$ cat config.mk
export PLATFORM = asap7
export DESIGN_NAME = regfile_wb_arbiter
export DESIGN_NICKNAME = d
export VERILOG_FILES = /design/src/rtl/regfile_wb_arbiter.sv
export SDC_FILE = /design/constraint.sdc
export NUM_CORES = 1
export LEC_CHECK = 0
export BUFFER_PORTS_ARGS = -buffer_cell BUFx4_ASAP7_75t_R
export CORE_ASPECT_RATIO = 1.5
export CORE_UTILIZATION = 57
export CORNER = BC
export DETAILED_ROUTE_END_ITERATION = 7
export PLACE_DENSITY = 0.91
export SETUP_SLACK_MARGIN = 50.0
export SLEW_MARGIN = 20
export SYNTH_ARGS = -nofsm -noshare
export SYNTH_HDL_FRONTEND = slang
export SYNTH_SLANG_ARGS = --single-unit
$ cat constraint.sdc
# times in ps, capacitances in fF
create_clock -name clk -period 370 [get_ports clk]
set_clock_uncertainty 15 [all_clocks]
set_input_delay 55.5 -clock clk [delete_from_list [all_inputs] [get_ports clk]]
set_output_delay 55.5 -clock clk [all_outputs]
set_load 2 [all_outputs]
$ cat src/rtl/regfile_wb_arbiter.sv
// Arbitrates the regfile's single write port between requester A and requester B.
// Each requester feeds a one-entry buffer. A round-robin grant drains one buffer per cycle.
module regfile_wb_arbiter #(
    parameter int unsigned DATA_W = 32,
    parameter int unsigned REG_W  = 5,
    parameter int unsigned CNT_W  = 16
) (
    input  logic              clk,
    input  logic              clr,
    input  logic              a_valid,
    input  logic [REG_W-1:0]  a_reg,
    input  logic [DATA_W-1:0] a_data,
    output logic              a_ready,
    input  logic              b_valid,
    input  logic [REG_W-1:0]  b_reg,
    input  logic [DATA_W-1:0] b_data,
    output logic              b_ready,
    output logic              ctrl_writeEnable,
    output logic [REG_W-1:0]  ctrl_writeReg,
    output logic [DATA_W-1:0] data_writeReg,
    output logic [CNT_W-1:0]  wr_count
);

    typedef enum logic {GrantA = 1'b0, GrantB = 1'b1} grant_e;

    logic              full_a_q, full_a_d, full_b_q, full_b_d;
    logic [REG_W-1:0]  reg_a_q, reg_a_d, reg_b_q, reg_b_d;
    logic [DATA_W-1:0] data_a_q, data_a_d, data_b_q, data_b_d;
    grant_e            last_grant_q, last_grant_d;
    logic              we_q, we_d;
    logic [REG_W-1:0]  wreg_q, wreg_d;
    logic [DATA_W-1:0] wdata_q, wdata_d;
    logic [CNT_W-1:0]  cnt_q, cnt_d;
    logic              grant_a, grant_b;

    // Grant depends only on registered state, so ready never loops back through valid.
    assign grant_a = full_a_q & (~full_b_q | (last_grant_q == GrantB));
    assign grant_b = full_b_q & (~full_a_q | (last_grant_q == GrantA));

    assign a_ready = ~clr & (~full_a_q | grant_a);
    assign b_ready = ~clr & (~full_b_q | grant_b);

    assign ctrl_writeEnable = we_q;
    assign ctrl_writeReg    = wreg_q;
    assign data_writeReg    = wdata_q;
    assign wr_count         = cnt_q;

    always_comb begin
        full_a_d     = full_a_q;
        reg_a_d      = reg_a_q;
        data_a_d     = data_a_q;
        full_b_d     = full_b_q;
        reg_b_d      = reg_b_q;
        data_b_d     = data_b_q;
        last_grant_d = last_grant_q;
        we_d         = 1'b0;
        wreg_d       = wreg_q;
        wdata_d      = wdata_q;
        cnt_d        = cnt_q;

        if (grant_a) begin
            we_d         = 1'b1;
            wreg_d       = reg_a_q;
            wdata_d      = data_a_q;
            full_a_d     = 1'b0;
            last_grant_d = GrantA;
            cnt_d        = cnt_q + CNT_W'(1);
        end else if (grant_b) begin
            we_d         = 1'b1;
            wreg_d       = reg_b_q;
            wdata_d      = data_b_q;
            full_b_d     = 1'b0;
            last_grant_d = GrantB;
            cnt_d        = cnt_q + CNT_W'(1);
        end

        // Writes to r0 complete the handshake but are dropped here.
        if (a_valid && a_ready && (a_reg != '0)) begin
            full_a_d = 1'b1;
            reg_a_d  = a_reg;
            data_a_d = a_data;
        end
        if (b_valid && b_ready && (b_reg != '0)) begin
            full_b_d = 1'b1;
            reg_b_d  = b_reg;
            data_b_d = b_data;
        end
    end

    always_ff @(posedge clk or posedge clr) begin
        if (clr) begin
            full_a_q     <= 1'b0;
            reg_a_q      <= '0;
            data_a_q     <= '0;
            full_b_q     <= 1'b0;
            reg_b_q      <= '0;
            data_b_q     <= '0;
            last_grant_q <= GrantB;
            we_q         <= 1'b0;
            wreg_q       <= '0;
            wdata_q      <= '0;
            cnt_q        <= '0;
        end else begin
            full_a_q     <= full_a_d;
            reg_a_q      <= reg_a_d;
            data_a_q     <= data_a_d;
            full_b_q     <= full_b_d;
            reg_b_q      <= reg_b_d;
            data_b_q     <= data_b_d;
            last_grant_q <= last_grant_d;
            we_q         <= we_d;
            wreg_q       <= wreg_d;
            wdata_q      <= wdata_d;
            cnt_q        <= cnt_d;
        end
    end

endmodule

## Word level (Yosys, flattened, before mapping)

Cells that the tools add are included.

- Eq/ne operators: 1
- Multiplexer cells: 15
- Add/sub/neg operators: 1
- Bitwise gates (word level): 12
- Reductions and logical operators: 10

Operator list:

| cell | count |
|---|---|
| 2-to-1 mux 32 bit | 2 |
| 2-to-1 mux 16 bit | 2 |
| adder 16 x 1 -> 16 bit (second input constant) | 1 |
| 2-to-1 mux 5 bit | 2 |
| nonzero test 5 bit | 2 |
| 2-to-1 mux 1 bit | 9 |
| nonzero test 2 bit | 3 |
| bitwise AND 1 bit | 4 |
| logical AND 1 bit | 4 |
| NOT 1 bit | 4 |
| bitwise OR 1 bit | 4 |
| != test 2 x 1 -> 1 bit (second input constant) | 1 |
| AND reduction 2 bit | 1 |

- Word-level logic and storage cells: 50
- Input port bits: 78
- Output and inout bits: 56
- Bits in registers: 131

## Logic depth before layout (Yosys ltp)

Gate-level depths: netlist of run 1.

- Depth after elaboration: 9
- Gate-level depth with buffers: 6
- Depth with buffers taken out: 4

## Worst setup path before layout of run 1

OpenSTA, ideal clock, no wires.

- Path kind: input-to-reg
- Start point: in clr
- End point: reg data_b_q[0]
- Path slack: 13.5 ps
- Data required time: 340.3 ps
- Setup time: 14.7 ps
- Arrival: 326.9 ps
- Buffers on the path: 1
- Cell stages on the path: 5
- Cells stage by stage: INVx2 AND4x2 BUFx2 OR2x2 OA21x2

- Cells in the longest elaborated chain, start to end: 4

Ends and longest elaborated chain:

| item | RTL line | source |
|---|---|---|
| start: declaration | 9 | `input logic clr,` |
| NOT 1 bit | 41 | `assign b_ready = ~clr & (~full_b_q \| grant_b);` |
| bitwise AND 1 bit | 41 |  |
| logical AND 1 bit (2 in a row) | 83 | `if (b_valid && b_ready && (b_reg != '0)) begin` |
| end signal: assignment | 109 | `data_b_q <= data_b_d;` |
| end: declaration | 28 | `logic [DATA_W-1:0] data_a_q, data_a_d, data_b_q, data_b_d;` |

Every way passes these cells.
A chain may end at the register's enable or synchronous reset.

## Worst setup path in the final report of run 1

- Start point: reg full_b_q
- End point: out a_ready

- Cells in the longest elaborated chain, start to end: 5

Ends and longest elaborated chain:

| item | RTL line | source |
|---|---|---|
| start: declaration | 26 | `logic full_a_q, full_a_d, full_b_q, full_b_d;` |
| start signal: assignment | 107 | `full_b_q <= full_b_d;` |
| NOT 1 bit | 37 | `assign grant_a = full_a_q & (~full_b_q \| (last_grant_q == GrantB));` |
| bitwise OR 1 bit | 37 |  |
| bitwise AND 1 bit | 37 |  |
| bitwise OR 1 bit | 40 | `assign a_ready = ~clr & (~full_a_q \| grant_a);` |
| bitwise AND 1 bit | 40 |  |
| end: declaration | 13 | `output logic a_ready,` |

Every way passes these cells.

==> impl_metrics.csv, run 1 <==
group,metric,value,unit
place,port_buffers,133,
global_routing,grt_max_degree,61,
clock_tree,cts.sinks,131,
drt,antenna_left,0,
setup_path,rrSetupSlack,121,ps
pwr,ir_drop,6190,uV
drt,m4_length,201,um
place,place.gp.congestion,0.575,
synthesis,netlist_instances,618,
min_path,hold_class,"input port to asynchronous set/reset pin",
global_routing,track_usage,11.3,%
global_routing,grt_overflow,0,
global_routing,grt_pass1_wl,3210,um
timing,fmax,3.34,GHz
floorplan,die_area,222,sq um
setup_path,reg2reg_from,"full_a_q",
global_routing,grt_pass1_vias,6560,
finish,regArea,49.7,sq um
setup_path,start_kind,"flip-flop",
timing,period_minus_slack,299,ps
clock_tree,clk_pin_slew_worst_paths,11,ps
pwr,cellLeakagePower,0.0587,uW
global_routing,grt_use_m2,22.2,%
floorplan,initial_utilization,57.7,%
synthesis,synth_xor_area_share,2.10,%
timing,rsz0062_at_grt,"no",
clock_tree,h-tree-depth,4,
floorplan,die_width,12.5,um
synthesis,synth_area,94.2,sq um
place,dp_slack,96.7,ps
setup_path,cp.depth,3,
synthesis,synth-compound-area-share,24.6,%
global_routing,gr-usage-m4,3.13,%
floorplan,core,163,sq um
finish,area_delta_synth_final,30.4,%
drt,vias_per_cell,6.50,
drt,drtPass1Iterations,4,
synthesis,yosys_warnings,1,
setup_path,path_class,"flip-flop to output port",
floorplan,fp-row-count,58,
floorplan,dieHeight,17.7,um
job,maxCapViolCount,0,
clock_tree,cts_buffers,17,
setup_path,r2r_end,"data_writeReg[8]",
setup_path,crit_fanout,39,
synthesis,synth-adder-area-share,0,%
synthesis,synth_simple_gate_area_share,10.4,%
status,status,"finished clean",
timing,tightest_slew,167,ps
setup_path,worst-endpoint-required,300,ps
setup_path,worstRegToRegCells,4,
drt,via_count,6742,
setup_path,startpoint,"full_b_q",
timing,setup_viol,0,
drt,wl_m2,557,um
setup_path,max_stage_delay,59,ps
timing,fin_tns_setup,0,ps
finish,antenna_cells,0,
setup_path,cp-endpoint,"a_ready",
setup_path,crit_chain,"OA31x2 > BUFx3 > BUFx4",
finish,final_core_util,75.3,%
timing,timing.slew.headroom,47.8,%
timing,whs,7.70,ps
setup_path,worst_path_max_delay_cell,"DFFASRHQNx1",
floorplan,num_io_pins,134,
clock_tree,cts_tree,"done",
timing,setup_ws,70.9,ps
drt,drc,0,
global_routing,use_m3,24.9,%
drt,wl,1960,um
finish,multiInputGateArea,35.0,sq um
setup_path,end_kind,"output port",
synthesis,synth_comb_area_leader,"compound AO/OA/AOI/OAI gates",
finish,final_common_cell,"BUFx4",
clock_tree,clockBufferDepth,2,
drt,dr_wl_m3,1090,um
setup_path,path_delay_family,"buffers and inverters",
clock_tree,clkLatencyLatePin,61,ps
pwr,power_density,14500,mW/mm^2
timing,hold_viol,0,
finish,nFillCells,730,
synthesis,synth.distinct_cells,32,
drt,drt_iter0_markers,144,
synthesis,synth_area_per_cell,0.153,sq um
finish,final_nets,988,
setup_path,cp_num_buf_inv,2,
timing,finalCritPeriodShare,80.8,%
global_routing,busiest_layer,"M3",
synthesis,yosysSeqAreaShare,52.7,%
timing,slew_violations,0,
drt,wl_per_cell,1.89,um
synthesis,synth_seq_cells,131,
place,dpl.hpwl,1400,um
finish,mostFrequentLayoutCells,"134 x BUFx4, 132 x INVx1, 131 x DFFASRHQNx1, 131 x TIEHIx1, 41 x BUFx2",
pwr,design_power_total,1780,uW
finish,drive_gt1_share,38.5,%
clock_tree,root_buffer,"BUFx4",
clock_tree,cts-resized-gates,0,
setup_path,arrival,229,ps
[power by group]
part | leakage, uW | switching, uW | internal, uW | total, uW
logic | 0.0384 | 250 | 281 | 530
clock network | 0.00471 | 229 | 339 | 568
registers | 0.0156 | 68.8 | 612 | 681
[tightest hold or removal path, delay by kind of cell]
kind	cells	cell delay, ps
buf+inv	3	49
[per-stage QoR]
stage / instance area [sq um] / std cells
2_1_floorplan: 99.9 / 748
3_3_place_gp: 114 / 963
3_5_place_dp: 114 / 963
4_1_cts: 123 / 1034
5_1_grt: 123 / 1038
6_report: 123 / 1038
[final cells by class]
type | instances | share of cell area (%)
Sequential cell | 131 | 40.4
Multi-Input combinational cell | 306 | 28.5
Timing Repair Buffer | 190 | 14.7
Inverter | 133 | 4.76
Tie cell | 131 | 4.66
Clock buffer | 22 | 3.51
Tap cell | 116 | 2.75
Clock inverter | 9 | 0.664
[sequential cells by signal (all words and copies together), names as in the netlist, 5 cells and up]
name           flops
reg_b_q            5
wr_count          16
data_b_q          32
data_writeReg     32
ctrl_writeReg      5
reg_a_q            5
data_a_q          32
[cell usage after synthesis]
library cell    n  area share [%]
BUFx6f          2            0.31
AND2x2          6            0.56
OR3x4           2            0.28
NAND2x1         1           0.093
BUFx2          40             3.1
OAI21x1         4            0.50
AND4x2          1            0.12
OR2x2          36             3.3
AO32x1          3            0.37
INVx2           1           0.062
BUFx4f          2            0.25
XNOR2x2         8             1.4
NAND3x1         2            0.34
AO21x1         39             3.6
AO21x2          1            0.11
DFFASRHQNx1   131              53
OR4x2           1            0.12
OA21x2         36             3.9
INVx1         132             6.1
OA31x2          1            0.23
AND4x1         36             3.9
BUFx3           3            0.28
OR3x1           4            0.37
OR3x2           3            0.32
XNOR2x1         4            0.74
OA211x2        37             4.6
AOI21x1        36             4.5
AND2x4          1            0.15
OR5x1           3            0.37
TIEHIx1         1           0.046
OR4x1           4            0.43
AOI211x1       37             6.9
[layer usage]
metal  up-vias  part of all wire [%]
M1        2510                     -
M2        3644                    28
M3         472                    55
M4         114                    10
M5           2                   5.9
M6           0                     0
M7           -                     0
[cell families after synthesis]
| family | count (synthesis) |
|---|---|
| compound gates | 194 |
| buf+inv | 180 |
| flops | 131 |
| simple gates | 100 |
| xor+xnor | 12 |
| other cells | 1 |
[how the worst min path moves through the flow]
stage / slack (ps) / to / start / depth (start not counted)
6_report: 8 / data_a_q[27] / clr / 3
5_1_grt: 6 / data_b_q[20] / b_data[20] / 3
4_1_cts: 2 / reg_b_q[2] / b_valid / 2
3_5_place_dp: 24 / data_a_q[13] / data_a_q[13] / 1
3_3_place_gp: 23 / data_a_q[14] / data_a_q[14] / 1
2_1_floorplan: 22 / data_a_q[0] / data_a_q[0] / 1
[repair_timing]
| item | CTS | global route |
|---|---|---|
| setup buffers | 1 | 3 |
| endpoints found under the hold margin | 60 | 1 |
| cloned | 0 | 0 |
| hold buffers | 39 | 1 |
| endpoints found under the setup margin | 1 | 1 |
Note: power is estimated with default switching activity, not from simulation.
==> run 2: changes to the inputs <==
Settings changed: CORE_UTILIZATION 57 to 51, PLACE_DENSITY 0.91 to 0.87.
Clock period 370 ps to 250 ps, I/O delays scaled along.
==> run 2 against run 1 <==
Via count up 14%; count of clock-buffer cells in the layout down 2; clock power grew 41%; critical endpoint is now b_ready; core utilization increased by 0.44 points; sequential share of layout area decreased by 4.4 points; global-route usage up 0.71 points; worst hold slack got worse by 5.2 ps; wire length up 23%.
==> impl_metrics.csv, run 2 (synthesis gave the netlist of run 1 again) <==
group,metric,value,unit
status,status,"finished clean",
place,port_buffers,133,
finish,antenna_cells,0,
finish,area_delta_synth_final,46.5,%
timing,tightest_slew,178,ps
drt,wl,2410,um
job,maxCapViolCount,0,
timing,timing.slew.headroom,44.5,%
pwr,ir_drop,13700,uV
pwr,clkPwrFrac,29.2,%
place,dpl.hpwl,1430,um
setup_path,path_class,"flip-flop to output port",
clock_tree,clockBufferDepth,2,
global_routing,grt_pass1_wl,3680,um
pwr,switching_power,866,uW
clock_tree,clkLatencyLatePin,63,ps
global_routing,track_usage,12.0,%
clock_tree,cts_tree,"done",
timing,fin_tns_setup,0,ps
setup_path,end_kind,"output port",
pwr,swShare,31.6,%
pwr,power_density,19900,mW/mm^2
global_routing,grt_use_m2,23.9,%
timing,fmax,4.24,GHz
finish,drive_gt1_share,47.4,%
clock_tree,clk_pin_slew_worst_paths,12,ps
finish,final_nets,1129,
floorplan,fp-row-count,61,
finish,final_core_util,75.7,%
floorplan,initial_utilization,51.7,%
min_path,hold_class,"input port to flip-flop",
timing,period_minus_slack,236,ps
floorplan,die_width,13.1,um
pwr,pwr-share-seq,36.4,%
finish,mostFrequentLayoutCells,"131 x DFFASRHQNx1, 131 x TIEHIx1, 130 x BUFx4",
global_routing,gr-usage-m4,3.29,%
global_routing,grt_pass1_vias,7376,
clock_tree,root_buffer,"BUFx4",
setup_path,start_kind,"flip-flop",
clock_tree,cts.sinks,131,
pwr,pwr-share-comb,34.4,%
finish,nFillCells,739,
floorplan,core,182,sq um
drt,antenna_left,0,
floorplan,num_io_pins,134,
timing,slew_violations,0,
pwr,p_int,1880,uW
drt,vias_per_cell,6.51,
timing,setup_viol,0,
drt,drtPass1Iterations,4,
setup_path,arrival,183,ps
setup_path,crit_fanout,4,
global_routing,busiest_layer,"M3",
drt,drc,0,
global_routing,grt_max_degree,75,
setup_path,worst-endpoint-required,198,ps
drt,via_count,7713,
clock_tree,cts_buffers,17,
drt,drt_iter0_markers,161,
timing,finalCritPeriodShare,94.3,%
timing,rsz0062_at_grt,"yes",
place,placedCellCount,978,
drt,wl_per_cell,2.03,um
global_routing,use_m3,26.5,%
clock_tree,h-tree-depth,4,
place,place.gp.congestion,0.546,
global_routing,grt_overflow,0,
floorplan,dieHeight,18.6,um
pwr,cellLeakagePower,0.0731,uW
timing,hold_viol,0,
finish,stdcell_count,1185,
floorplan,die_area,244,sq um
[run 2: cell types whose count changed in the layout (fill, tap and decap cells not counted), moves of 5 or more]
cell,change
INVx2,+5
BUFx4f,+5
BUFx6f,+26
BUFx12f,+10
BUFx3,+28
BUFx2,+76
INVx4,-5
INVx1,-5
[run 2: metrics by stage]
stage	power (uW)	instance area (sq um)	hold slack, ps	setup WS [ps]
floorplan	1540	100	22.2	46.0
global placement	1780	116	23.5	33.2
detailed placement	1800	116	23.8	30.4
CTS	2700	135	0.580	17.0
global route	2810	138	-0.0283	9.93
finish	2740	138	2.49	14.3
[run 2: layout make-up]
class	instances	area, sq um	share of cell area, %
Clock buffer	20	3.85	2.79
Timing Repair Buffer	331	32.7	23.7
Sequential cell	131	49.7	36.0
Inverter	133	6.25	4.53
Tap cell	122	3.56	2.58
Tie cell	131	5.73	4.15
Clock inverter	11	0.948	0.686
Multi-Input combinational cell	306	35.4	25.6
[run 2: final timing paths]
check	from	to	slack, ps	depth (start not counted)
worst min-delay path	b_data[1]	data_b_q[1]	2	4
worst max-delay path	last_grant_q	b_ready	14	3
max in group asynchronous	clr	data_b_q[18]	145	4
min in group asynchronous	clr	data_writeReg[2]	5	4
worst max register to register	last_grant_q	data_b_q[9]	15	8
worst min register to register	data_a_q[28]	data_a_q[28]	24	1
[run 2: what timing repair did]
item | in CTS | in global routing
hold buffers | 115 | 1
endpoints found under the hold margin | 97 | 1
setup buffers | 32 | 12
pin swaps | 24 | 29
gates cloned | 13 | 3
setup endpoints to repair | 104 | 134
gates resized for setup | 62 | 27
[run 2: power by group through the flow]
stage                     sequential (uW)  clock, uW  combinational, uW
final                                1000        801                943
after global routing                 1010        825                979
after CTS                             994        799                905
after detailed placement             1020          0                777
after global placement               1020          0                769
after floorplan                      1010          0                531
[run 2: worst max-delay path: stages, from the launching register on]
cell and delay, ps:
DFFASRHQNx1 51, OR3x4 41, AND2x4 16, BUFx6f 12
[run 2: routing by layer]
metal | wire (um) | part of all wire (%)
M3 | 1310 | 54
M7 | 0 | 0
M4 | 249 | 10
M2 | 700 | 29
M6 | 0 | 0
M5 | 147 | 6.1
==> run 3: changes to the inputs <==
Clock period 250 ps to 210 ps, I/O delays scaled along.
==> run 3 against run 2 <==
The run now ends with setup timing unresolved; sequential share of layout area shrank 2.9 points; global-route usage is 1.6 points higher; via count grew 9.9%; largest power group is now combinational cells.
==> impl_metrics.csv, run 3 (synthesis gave the netlist of run 1 again) <==
group,metric,value,unit
pwr,clkPwrFrac,28.3,%
clock_tree,clk_pin_slew_worst_paths,13,ps
place,port_buffers,133,
setup_path,crit_fanout,7,
pwr,cellLeakagePower,0.0845,uW
pwr,switching_power,1130,uW
finish,drive_gt1_share,53.5,%
drt,drtPass1Iterations,4,
min_path,min_to,"reg_a_q[4]",
status,violations,"setup timing",
drt,wl,2800,um
floorplan,num_io_pins,134,
timing,finalCritPeriodShare,110,%
timing,period_minus_slack,230,ps
clock_tree,cts.sinks,131,
setup_path,path_class,"flip-flop to flip-flop",
global_routing,grt_overflow,0,
finish,final_common_cell,"BUFx2",
timing,setup_viol,71,
setup_path,path_delay_family,"simple AND/OR/NAND/NOR gates",
timing,whs,1.89,ps
global_routing,grt_pass1_wl,4150,um
clock_tree,clockBufferDepth,2,
floorplan,core,182,sq um
global_routing,grt_pass1_vias,8024,
finish,final_nets,1236,
setup_path,crit_chain,"BUFx3 > BUFx6f > AO21x2 > OR5x2 > OR3x1 > XNOR2x2",
status,status,"finished with violations",
floorplan,die_area,244,sq um
setup_path,reg2reg_from,"full_b_q",
timing,tightest_slew,138,ps
floorplan,dieHeight,18.6,um
min_path,holdPathStages,5,
timing,timing.slew.headroom,56.9,%
finish,nFillCells,606,
drt,wl_per_cell,2.17,um
pwr,pwr-share-comb,39.1,%
timing,fmax,4.34,GHz
clock_tree,root_buffer,"BUFx4",
drt,antenna_left,0,
setup_path,arrival,263,ps
job,maxCapViolCount,0,
finish,final_core_util,82.3,%
global_routing,grt_max_degree,102,
floorplan,die_width,13.1,um
clock_tree,clkLatencyLatePin,65,ps
pwr,power_density,24400,mW/mm^2
finish,antenna_cells,0,
setup_path,r2r_end,"wr_count[14]",
clock_tree,cts_tree,"done",
pwr,ir_drop,15500,uV
finish,mostFrequentLayoutCells,"156 x BUFx2, 131 x DFFASRHQNx1, 131 x TIEHIx1",
drt,drc,0,
finish,finalInstanceArea,150,sq um
timing,slew_violations,0,
min_path,hold_class,"input port to flip-flop",
setup_path,cp_num_buf_inv,2,
timing,hold_viol,0,
setup_path,max_stage_delay,50,ps
drt,vias_per_cell,6.56,
setup_path,worst-endpoint-required,242,ps
pwr,pwr-share-seq,32.6,%
setup_path,worst_path_max_delay_cell,"DFFASRHQNx1",
place,placed_area,117,sq um
clock_tree,cts_buffers,17,
clock_tree,h-tree-depth,4,
drt,drt_iter0_markers,261,
min_path,hp-start,"a_reg[4]",
floorplan,initial_utilization,51.7,%
pwr,p_int,2530,uW
timing,setup_ws,-20.4,ps
finish,area_delta_synth_final,59.2,%
global_routing,track_usage,13.5,%
setup_path,rrSetupSlack,-20,ps
setup_path,start_kind,"flip-flop",
drt,via_count,8480,
floorplan,fp-row-count,61,
place,dpl.hpwl,1450,um
setup_path,worstRegToRegCells,6,
timing,rsz0062_at_grt,"yes",
place,place.gp.congestion,0.545,
pwr,swShare,30.9,%
setup_path,end_kind,"flip-flop",
## run 3: layout make-up
type | instances | area [sq um] | area share (%)
inverter | 133 | 6.63 | 4.42
clock inverter | 9 | 0.787 | 0.525
clock buffer | 22 | 4.48 | 2.98
tie | 131 | 5.73 | 3.82
timing repair buffer | 438 | 43.7 | 29.1
tap | 122 | 3.56 | 2.37
multi-input combinational | 306 | 35.5 | 23.6
sequential | 131 | 49.7 | 33.1
## run 3: tightest hold or removal path: stages
cell and delay (ps):
BUFx2 11, BUFx4 18, INVx1 6, AND4x1 20, AOI21x1 7
## run 3: power groups by stage
stage	Combinational (uW)	Clock [uW]	Sequential, uW
detailed placement	955	0	1200
CTS	1270	1030	1180
finish	1430	1030	1190
global placement	945	0	1200
floorplan	659	0	1200
global route	1480	1060	1200
## run 3: per-stage QoR
stage	std cells	TNS [ps]	worst slack, ps	power (uW)
global placement	987	0	6.10	2140
finish	1292	-768	-20.4	3660
global route	1292	-986	-22.7	3740
floorplan	748	0	6.17	1860
detailed placement	987	0	3.88	2160
CTS	1249	-352	-15.5	3480
## run 3: layer usage
metal | wire length [um] | share of wire [%] | GRT usage (%)
M7 | 0 | 0 | 0
M6 | 0 | 0 | 0
M5 | 154 | 5.5 | 4.96
M4 | 294 | 11 | 2.95
M3 | 1600 | 57 | 31.1
M2 | 746 | 27 | 26.6
## run 3: how the worst max path moves through the flow
stage                        start            to  slack (ps)  depth (start not counted)
after detailed placement  full_b_q       a_ready           4                          4
after global routing      full_b_q       b_ready         -23                          3
after CTS                 full_b_q       b_ready         -16                          3
final                     full_b_q  wr_count[14]         -20                          6
after floorplan           full_a_q  wr_count[14]           6                          5
after global placement    full_b_q       a_ready           6                          4
## run 3: what timing repair did
| item | 4_1_cts | 5_1_grt |
|---|---|---|
| endpoints found under the setup margin | 184 | 187 |
| setup buffers | 65 | 38 |
| gates cloned | 12 | 4 |
| resized for setup | 149 | 48 |
| pin swaps | 30 | 24 |
| endpoints found under the hold margin | 92 | 1 |
| hold buffers | 154 | 1 |
